[config.mk]
export PLATFORM = ihp-sg13g2
export DESIGN_NAME = vga_sync_gen
export DESIGN_NICKNAME = d
export VERILOG_FILES = /design/src/rtl/vga_sync_gen.sv
export SDC_FILE = /design/constraint.sdc
export NUM_CORES = 1
export LEC_CHECK = 0
export ABC_AREA = 1
export BUFFER_PORTS_ARGS = -buffer_cell sg13g2_buf_4
export CAP_MARGIN = 20
export CELL_PAD_IN_SITES_DETAIL_PLACEMENT = 0
export CELL_PAD_IN_SITES_GLOBAL_PLACEMENT = 2
export CORE_MARGIN = 17
export CORE_UTILIZATION = 32
export DETAILED_ROUTE_END_ITERATION = 8
export PLACE_DENSITY = 0.86
export REMOVE_ABC_BUFFERS = 1
export SYNTH_ARGS = -nofsm -noshare
export SYNTH_HDL_FRONTEND = slang
export SYNTH_SLANG_ARGS = --single-unit
[constraint.sdc]
create_clock -name clk -period 1.31 [get_ports clk]
set_input_delay 0.393 -clock clk [delete_from_list [all_inputs] [get_ports clk]]
set_output_delay 0.393 -clock clk [all_outputs]
set_load 0.005 [all_outputs]
[src/rtl/vga_sync_gen.sv]
// vga_sync_gen: 640x480@60 VGA timing generator driven by a pixel-enable tick.
// Ports:
//   clk         board clock
//   rst         asynchronous reset, active-low
//   tick        pixel enable, one clk wide per pixel period
//   hsync/vsync sync outputs, active level SYNC_POL
//   video_on    high while the current coordinate is in the visible area
//   pixel_x/y   current pixel coordinate
//   line_start  1-clk pulse when pixel_x wraps to 0
//   frame_start 1-clk pulse when (pixel_x,pixel_y) wraps to (0,0)
module vga_sync_gen #(
  parameter int unsigned H_DISPLAY = 640,
  parameter int unsigned H_FRONT   = 16,
  parameter int unsigned H_SYNC    = 96,
  parameter int unsigned H_BACK    = 48,
  parameter int unsigned V_DISPLAY = 480,
  parameter int unsigned V_FRONT   = 10,
  parameter int unsigned V_SYNC    = 2,
  parameter int unsigned V_BACK    = 33,
  parameter bit          SYNC_POL  = 1'b0,
  parameter int unsigned CNT_W     = 10
) (
  input  logic             clk,
  input  logic             rst,
  input  logic             tick,
  output logic             hsync,
  output logic             vsync,
  output logic             video_on,
  output logic [CNT_W-1:0] pixel_x,
  output logic [CNT_W-1:0] pixel_y,
  output logic             line_start,
  output logic             frame_start
);

  localparam int unsigned H_TOTAL = H_DISPLAY + H_FRONT + H_SYNC + H_BACK;
  localparam int unsigned V_TOTAL = V_DISPLAY + V_FRONT + V_SYNC + V_BACK;

  // First coordinate of each segment and the last legal coordinate.
  localparam logic [CNT_W-1:0] H_B_FRONT = CNT_W'(H_DISPLAY);
  localparam logic [CNT_W-1:0] H_B_SYNC  = CNT_W'(H_DISPLAY + H_FRONT);
  localparam logic [CNT_W-1:0] H_B_BACK  = CNT_W'(H_DISPLAY + H_FRONT + H_SYNC);
  localparam logic [CNT_W-1:0] H_LAST    = CNT_W'(H_TOTAL - 1);
  localparam logic [CNT_W-1:0] V_B_FRONT = CNT_W'(V_DISPLAY);
  localparam logic [CNT_W-1:0] V_B_SYNC  = CNT_W'(V_DISPLAY + V_FRONT);
  localparam logic [CNT_W-1:0] V_B_BACK  = CNT_W'(V_DISPLAY + V_FRONT + V_SYNC);
  localparam logic [CNT_W-1:0] V_LAST    = CNT_W'(V_TOTAL - 1);

  typedef enum logic [1:0] {
    ST_ACTIVE = 2'd0,
    ST_FRONT  = 2'd1,
    ST_SYNC   = 2'd2,
    ST_BACK   = 2'd3
  } seg_e;

  seg_e             h_state_q, h_state_d;
  seg_e             v_state_q, v_state_d;
  logic [CNT_W-1:0] x_q, x_d;
  logic [CNT_W-1:0] y_q, y_d;
  logic             hsync_q, hsync_d;
  logic             vsync_q, vsync_d;
  logic             video_on_q, video_on_d;
  logic             line_start_q, line_start_d;
  logic             frame_start_q, frame_start_d;
  logic             line_wrap;

  // Segment FSM step: advances when the new coordinate reaches the next
  // segment boundary; a zero coordinate always lands in ACTIVE so that an
  // upset counter resynchronises the state at the wrap.
  function automatic seg_e seg_next(input seg_e cur, input logic [CNT_W-1:0] c,
                                    input logic [CNT_W-1:0] b_front,
                                    input logic [CNT_W-1:0] b_sync,
                                    input logic [CNT_W-1:0] b_back);
    seg_e nxt;
    nxt = cur;
    if (c == '0) begin
      nxt = ST_ACTIVE;
    end else begin
      case (cur)
        ST_ACTIVE: if (c == b_front) nxt = ST_FRONT;
        ST_FRONT:  if (c == b_sync)  nxt = ST_SYNC;
        ST_SYNC:   if (c == b_back)  nxt = ST_BACK;
        ST_BACK:   nxt = ST_BACK;
        default:   nxt = ST_ACTIVE;
      endcase
    end
    return nxt;
  endfunction

  // Next-state and output decode.
  always_comb begin
    x_d           = x_q;
    y_d           = y_q;
    h_state_d     = h_state_q;
    v_state_d     = v_state_q;
    hsync_d       = hsync_q;
    vsync_d       = vsync_q;
    video_on_d    = video_on_q;
    line_start_d  = 1'b0;
    frame_start_d = 1'b0;
    line_wrap     = (x_q >= H_LAST);

    if (tick) begin
      // ">=" folds any out-of-range value back to 0 on this tick.
      if (line_wrap) begin
        x_d          = '0;
        line_start_d = 1'b1;
        if (y_q >= V_LAST) begin
          y_d           = '0;
          frame_start_d = 1'b1;
        end else begin
          y_d = y_q + CNT_W'(1);
        end
      end else begin
        x_d = x_q + CNT_W'(1);
        if (y_q > V_LAST) y_d = '0;
      end

      h_state_d  = seg_next(h_state_q, x_d, H_B_FRONT, H_B_SYNC, H_B_BACK);
      v_state_d  = seg_next(v_state_q, y_d, V_B_FRONT, V_B_SYNC, V_B_BACK);
      hsync_d    = (h_state_d == ST_SYNC) ? SYNC_POL : ~SYNC_POL;
      vsync_d    = (v_state_d == ST_SYNC) ? SYNC_POL : ~SYNC_POL;
      video_on_d = (h_state_d == ST_ACTIVE) && (v_state_d == ST_ACTIVE);
    end
  end

  // State and output registers.
  always_ff @(posedge clk or negedge rst) begin
    if (!rst) begin
      x_q           <= '0;
      y_q           <= '0;
      h_state_q     <= ST_ACTIVE;
      v_state_q     <= ST_ACTIVE;
      hsync_q       <= ~SYNC_POL;
      vsync_q       <= ~SYNC_POL;
      video_on_q    <= 1'b1;
      line_start_q  <= 1'b0;
      frame_start_q <= 1'b0;
    end else begin
      x_q           <= x_d;
      y_q           <= y_d;
      h_state_q     <= h_state_d;
      v_state_q     <= v_state_d;
      hsync_q       <= hsync_d;
      vsync_q       <= vsync_d;
      video_on_q    <= video_on_d;
      line_start_q  <= line_start_d;
      frame_start_q <= frame_start_d;
    end
  end

  assign pixel_x     = x_q;
  assign pixel_y     = y_q;
  assign hsync       = hsync_q;
  assign vsync       = vsync_q;
  assign video_on    = video_on_q;
  assign line_start  = line_start_q;
  assign frame_start = frame_start_q;

endmodule

==> results of run 1 <==
==> sequential cells by signal (all words and copies together), names as in the netlist <==
signal	count
v_state_q	2
hsync	1
h_state_q	2
line_start	1
video_on	1
pixel_y	10
pixel_x	10
vsync	1
frame_start	1
==> cells in the mapped netlist, types with 4 or more instances <==
master	instances	area share [%]
nand2_1	52	11
buf_1	4	0.86
a21oi_1	18	4.9
o21ai_1	8	2.2
nor2_1	34	7.3
nand2_2	16	5.2
nor2b_1	9	2.4
nor3_1	4	1.1
nand3_1	27	7.3
nand2b_1	4	1.1
dfrbpq_1	29	42
inv_1	25	4.1
nor2_2	6	1.9
==> timing repair <==
action	CTS	global route
pin swaps	10	13
setup buffers	13	26
gates resized for setup	8	24
setup endpoints to repair	7	13
==> final timing paths <==
kind,endpoint,start,cells past startpoint
hold reg to reg,vsync$_DFFE_PN1P_,vsync$_DFFE_PN1P_,2
setup reg to reg,hsync$_DFFE_PN1P_,pixel_x[2]$_DFFE_PN0P_,14
setup / recovery,hsync$_DFFE_PN1P_,pixel_x[2]$_DFFE_PN0P_,14
max in group asynchronous,pixel_y[8]$_DFFE_PN0P_,rst,2
hold / removal,vsync$_DFFE_PN1P_,vsync$_DFFE_PN1P_,2
min in group asynchronous,pixel_y[9]$_DFFE_PN0P_,rst,1
==> kinds of logic (layout without fill, tap and decap cells) <==
logic type             Yosys count  count (layout)  synth area share, %
multiplexers                     2               2                 1.13
AO/OA/AOI/OAI                   28              28                 7.89
AND/OR/NAND/NOR                161             161                 41.3
buffers and inverters           31             182                 5.62
flip-flops                      29              29                 42.3
XOR/XNOR                         4               4                 1.73
==> per-layer routing <==
metal   global-route usage [%]  part of all wire [%]  routed length [µm]
Metal5                       0                     0                   0
Metal3                    9.13                    42                3210
Metal2                    15.6                    56                4260
Metal4                       0                   1.6                 118
==> power groups by stage <==
stage	clock network (µW)	logic [µW]	registers, µW
3_5_place_dp	0	1120	1530
5_1_grt	542	1470	1550
2_1_floorplan	0	525	1560
6_report	487	1310	1530
3_3_place_gp	0	1110	1520
4_1_cts	499	1170	1520
==> placed cells by master (no fill, tap or decap), drive strengths merged <==
master,n
xor2,2
buf,154
nand2,68
xnor2,2
nor3,7
nor2,40
nand4,1
o21ai,8
nand2b,5
nand3,27
inv,28
dfrbpq,29
and3,1
a21oi,20
nor2b,12
mux2,2
==> metrics by stage <==
| step | util [%] | setup TNS (ps) | cell area (µm²) | worst slack [ps] |
|---|---|---|---|---|
| after floorplan | - | -758 | 3310 | -191 |
| after global placement | 43.1 | -915 | 4310 | -216 |
| after detailed placement | 43.1 | -1330 | 4310 | -277 |
| after CTS | 46.0 | -1260 | 4600 | -217 |
| after global routing | 48.4 | -3350 | 4840 | -427 |
| final | 48.4 | -1980 | 4840 | -270 |
==> worst register-to-register path: stages (launching register included) <==
cell	delay, ps
dfrbpq_2	190
nand2_2	60
nor2_2	100
buf_2	100
nand3_1	110
nor2_2	120
nand3_1	110
nand2b_1	90
nand2_2	60
nor2_2	80
nand3_1	100
buf_1	90
a21oi_2	90
nand3_1	100
o21ai_1	50
==> cell type report <==
type	instances	share of cell area [%]
multi-input combinational	195	37.7
timing repair buffer	145	26.8
sequential	29	29.6
inverter	25	2.89
clock buffer	9	2.70
clock inverter	3	0.337
==> summary.md, run 1 <==
| Metric | Value |
|---|---|
| Final hold violations | `0` |
| Setup ws final | `-270 ps` |
| Crit path required time | `1400 ps` |
| Largest net degree at the start of global routing | `9` |
| Number of distinct library cells after synthesis | `25` |
| Violated checks | `negative setup slack` |
| DR pass1 iterations | `4` |
| Sequential element share of the synthesized area | `42.3%` |
| Vias | `~2000` |
| Clk sinks | `29` |
| N_taps | `0` |
| DP HPWL | `5730 µm` |
| DRC | `0` |
| CP Cell Sequence | `nand2_2, nor2_2, buf_2, nand3_1, nor2_2, nand3_1, nand2b_1, nand2_2, nor2_2, nand3_1, buf_1, a21oi_2, nand3_1, o21ai_1` |
| Slew HR | `between 90 and 100%` |
| Post-route insts no fill | `just over 400` |
| Clock buffer depth | `2` |
| Cts hold-fix bufs | `0` |
| Layout cell share with drive strength beyond 1 | `between 20% and 30%` |
| Worst path top cell family by delay | `simple AND/OR/NAND/NOR gates` |
| Vias per cell | `5.05` |
| IO Pins | `28` |
| Clock share of power | `between 10% and 20%` |
| Die W | `136 µm` |
| Clk Latency, worst-skew pair | `approximately 220 ps` |
| P_sw | `a little over 900 µW` |
| Buffers on Ports | `27` |
| Syn avg cell area | `around 13 µm²` |
| Crit path max fanout | `4` |
| Storage cell area | `roughly 1400 µm²` |
| Syn Inst Count | `255` |
| Fmax | `between 600 and 700 MHz` |
| Synth warn | `1` |
| Setup crit start kind | `register` |
| Worst path slowest cell | `dfrbpq_2` |
| Inserted Clock Buffers | `9` |
| Row cnt | `26` |
| Fin crit period | `roughly 1600 ps` |
| Antenna diodes | `0` |
| DRT iter0 DRCs | `116` |
| Final Max Tran Viols | `0` |
| RSZ-0062 raised after global routing | `true` |
| FF+latch count, synth | `29` |
| Die area | `between 15000 and 20000 µm²` |
| Initial antenna violation count | `0` |
| Worst-margin pin slew | `roughly 240 ps` |
| Antenna viol nets, final | `0` |
| Final Power | `roughly 3300 µW` |
| Class of the worst hold path | `register to register` |
| Buf/Inv on CP | `2` |
| Gate power share | `around 39%` |
| H-tree levels | `3` |
| VDD IR-drop max | `roughly 11 mV` |
| Leakage | `0.341 µW` |
| # fillers | `approximately 650` |
| First-pass GRT wire length | `12200 µm` |
| Vias in the first global route | `roughly 2100` |
| Final GP Congestion | `around 0.45` |
| Final period utilization | `121%` |
| Clock Skew | `around 5.1 ps` |
| Root Driver | `buf_4` |
| Gr usage total | `~6%` |
| Setup crit end kind | `register` |
| Placed insts | `358` |
| Avg WL per Cell | `18.7 µm` |
| Internal Power | `roughly 2400 µW` |
| Critical Path AT | `1670 ps` |
| Pwr/cell area | `between 600 and 700 nW/µm²` |
| Internal reg-to-reg setup slack | `-270 ps` |
| Hold Slack | `308 ps` |
| Predominant post-synthesis flop cell | `dfrbpq_1` |
| Placeable core region | `between 10000 and 15000 µm²` |
| Worst-path clk slew | `about 40 ps` |
| Synth Cell Area | `between 3000 and 4000 µm²` |
| Sequential fraction of design power | `46.0%` |
| Multi-input logic area | `roughly 1800 µm²` |
| Crit-path most repeated cell | `nand3_1` |
| Die H | `approximately 140 µm` |
| GRT overflow | `0` |
| Max-fanout violation count | `0` |
| Status | `finished with violations` |
| Initial Utilization | `33.6%` |
| Max_cap viols | `0` |
| CTS tree | `done` |
| Critical path type | `register to register` |
| Setup Viol. Count Final | `9` |
| Switching part of the total | `between 20% and 30%` |
| Nets | `between 400 and 500` |
| Layout area overhead | `44.1%` |
| DRT Wirelength | `~7600 µm` |
| CP max stage delay | `~190 ps` |
Power figures use the tool's default switching activity.
==> run 2: changes to the inputs <==
SLEW_MARGIN = 30   (was default)
clock period = 1.35 ns   (was 1.31 ns; I/O delays follow)
==> summary.md, run 2 (synthesis results as in run 1) <==
| Metric | Value |
|---|---|
| VDD IR-drop max | `5.56 mV (was 10.5 mV)` |
| DP Area | `4300 µm² (was 4310 µm²)` |
| Pwr/cell area | `658 nW/µm² (was 686 nW/µm²)` |
| Sequential fraction of design power | `47.1% (was 46.0%)` |
| Critical Path AT | `1680 ps (was 1670 ps)` |
| Metal4 WL | `117 µm (was 118 µm)` |
| Die W | `136 µm (unchanged)` |
| Core Util, Final | `47.6% (was 48.4%)` |
| RSZ-0062 raised after global routing | `true (unchanged)` |
| Setup crit start kind | `register (unchanged)` |
| Setup ws final | `-229 ps (was -270 ps)` |
| Status | `finished with violations (unchanged)` |
| N_taps | `0 (unchanged)` |
| Crit path required time | `1450 ps (was 1400 ps)` |
| Initial antenna violation count | `0 (unchanged)` |
| Gr usage total | `5.76% (was 5.99%)` |
| Vias in the first global route | `1983 (was 2089)` |
| Fin area | `4760 µm² (was 4840 µm²)` |
| Clk Latency, worst-skew pair | `220 ps (about the same)` |
| Setup crit end kind | `register (unchanged)` |
| Largest net degree at the start of global routing | `9 (unchanged)` |
| Inserted Clock Buffers | `9 (unchanged)` |
| Setup Viol. Count Final | `8 (was 9)` |
| Vias | `1965 (was 2052)` |
| Final hold violations | `0 (unchanged)` |
| IO Pins | `28 (unchanged)` |
| Final Max Tran Viols | `0 (unchanged)` |
| GRT overflow | `0 (unchanged)` |
| Wl on Metal2 | `4150 µm (was 4260 µm)` |
| Root Driver | `buf_4 (unchanged)` |
| Layout area overhead | `41.8% (was 44.1%)` |
| Die area | `18600 µm² (unchanged)` |
| Switching part of the total | `28.2% (about the same)` |
| Setup TNS | `-1430 ps (was -1980 ps)` |
| Buffers on Ports | `27 (unchanged)` |
| Leakage | `0.349 µW (was 0.341 µW)` |
| Worst-margin pin slew | `231 ps (was 243 ps)` |
| Slew HR | `90.8% (was 90.3%)` |
| Worst-path clk slew | `40 ps (about the same)` |
| Violated checks | `negative setup slack (unchanged)` |
| Top sig layer | `Metal5 (was Metal4)` |
| CTS tree | `done (unchanged)` |
| Vias per cell | `4.96 (was 5.05)` |
| Metal3 wire length | `3030 µm (was 3210 µm)` |
| Class of the worst hold path | `register to register (unchanged)` |
| DP HPWL | `5560 µm (was 5730 µm)` |
| Fmax | `633 MHz (about the same)` |
| P_sw | `884 µW (was 936 µW)` |
| Gate power share | `37.7% (was 39.3%)` |
| Internal Power | `2250 µW (was 2380 µW)` |
| Crit path max fanout | `3 (was 4)` |
| Antenna diodes | `0 (unchanged)` |
| Final GP Congestion | `0.452 (was 0.453)` |
| Clock buffer depth | `2 (unchanged)` |
| Nets | `398 (was 408)` |
| Clock share of power | `15.1% (was 14.7%)` |
| DRC | `0 (unchanged)` |
| Die H | `136 µm (unchanged)` |
| DR pass1 iterations | `4 (unchanged)` |
| DRT iter0 DRCs | `128 (was 116)` |
| Buf/Inv on CP | `2 (unchanged)` |
| Layout cell share with drive strength beyond 1 | `25.3% (was 26.6%)` |
| Max_cap viols | `0 (unchanged)` |
| Critical path type | `register to register (unchanged)` |
| Worst path slowest cell | `dfrbpq_2 (unchanged)` |
| Crit-path most repeated cell | `nand2_2 (was nand3_1)` |
| First-pass GRT wire length | `11900 µm (was 12200 µm)` |
| CP Cell Sequence | `nand2_2, nor2_2, buf_1, nand2_2, nand3_1, nand2_2, nor2b_2, buf_2, nand2_2, nand2_2, nand3_1, nor2_2, nand2_2, nand2_2, and3_1, nand2b_2, nand2_1 (was nand2_2, nor2_2, buf_2, nand3_1, nor2_2, nand3_1, nand2b_1, nand2_2, nor2_2, nand3_1, buf_1, a21oi_2, nand3_1, o21ai_1)` |
| Worst path top cell family by delay | `simple AND/OR/NAND/NOR gates (unchanged)` |
| Clk sinks | `29 (unchanged)` |
| H-tree levels | `3 (unchanged)` |
| Max-fanout violation count | `0 (unchanged)` |
| Fin crit period | `1580 ps (about the same)` |
| Clock Skew | `4.56 ps (was 5.08 ps)` |
| DRT Wirelength | `7300 µm (was 7590 µm)` |
| Most common cell after layout, fill and taps aside | `buf_1 (unchanged)` |
| Cts hold-fix bufs | `0 (unchanged)` |
| Initial Utilization | `33.6% (unchanged)` |
| Final period utilization | `117% (was 121%)` |
| Placeable core region | `10000 µm² (unchanged)` |
| Most frequent cells in the layout | `buf_1, nand2_1, buf_4, nor2_1, nand2_2 (was buf_1, nand2_1, buf_4, nor2_1, nand3_1)` |
| CP max stage delay | `190 ps (about the same)` |
| Antenna viol nets, final | `0 (unchanged)` |
| Avg WL per Cell | `18.4 µm (was 18.7 µm)` |
| Row cnt | `26 (unchanged)` |
==> run 2: changes by cell type in the layout (fill, tap and decap cells not counted), moves of 2 or more <==
cell,before,now
buf_1,104,97
buf_2,11,6
dfrbpq_1,23,27
dfrbpq_2,6,2
buf_4,38,40
nand2_1,42,40
nand2_2,26,28
==> run 2: per-stage QoR <==
| stage | hold slack [ps] | total power (µW) | cells | worst slack, ps |
|---|---|---|---|---|
| 6_report | 298 | 3130 | 396 | -229 |
| 4_1_cts | 296 | 3110 | 390 | -179 |
| 3_3_place_gp | 285 | 2570 | 356 | -180 |
| 3_5_place_dp | 290 | 2570 | 356 | -187 |
| 2_1_floorplan | 271 | 2030 | 249 | -151 |
| 5_1_grt | 331 | 3340 | 396 | -398 |
==> run 2: path summary, 6_finish.rpt <==
kind | startpoint | end | slack (ps) | cells after the start
min reg2reg | vsync$_DFFE_PN1P_ | vsync$_DFFE_PN1P_ | 300 | 2
max in group asynchronous | rst | pixel_x[7]$_DFFE_PN0P_ | 640 | 3
max | pixel_x[2]$_DFFE_PN0P_ | vsync$_DFFE_PN1P_ | -230 | 17
max reg2reg | pixel_x[2]$_DFFE_PN0P_ | vsync$_DFFE_PN1P_ | -230 | 17
min in group asynchronous | rst | pixel_y[0]$_DFFE_PN0P_ | 400 | 1
min | vsync$_DFFE_PN1P_ | vsync$_DFFE_PN1P_ | 300 | 2
==> run 2: area by class of cell <==
type	instances	area, µm²
Sequential cell	29	1420
Fill cell	643	5240
Inverter	25	138
Timing Repair Buffer	135	1230
Clock buffer	9	131
Multi-Input combinational cell	195	1820
Clock inverter	3	16.3
==> run 2: repair_timing <==
action,4_1_cts,5_1_grt
endpoints found under the setup margin,7,8
setup buffers,22,11
pin swaps,15,13
resized for setup,8,15
==> run 2: power by group through the flow <==
stage / Combinational (µW) / Clock [µW] / Sequential (µW)
after floorplan: 510 / 0 / 1520
after global placement: 1090 / 0 / 1480
after detailed placement: 1090 / 0 / 1480
after CTS: 1150 / 486 / 1470
after global routing: 1330 / 522 / 1490
final: 1180 / 474 / 1480
==> run 2: layer usage <==
layer   track usage, %  vias to the layer above
Metal1               -                     1125
Metal4               0                        2
Metal5               0                        -
Metal3            8.72                       34
Metal2            15.1                      804
==> run 2: tightest hold or removal path, delay by kind of cell (launching register included) <==
kind             cells  cell delay, ps
AND/OR/NAND/NOR      2              80
flip-flops           1             180
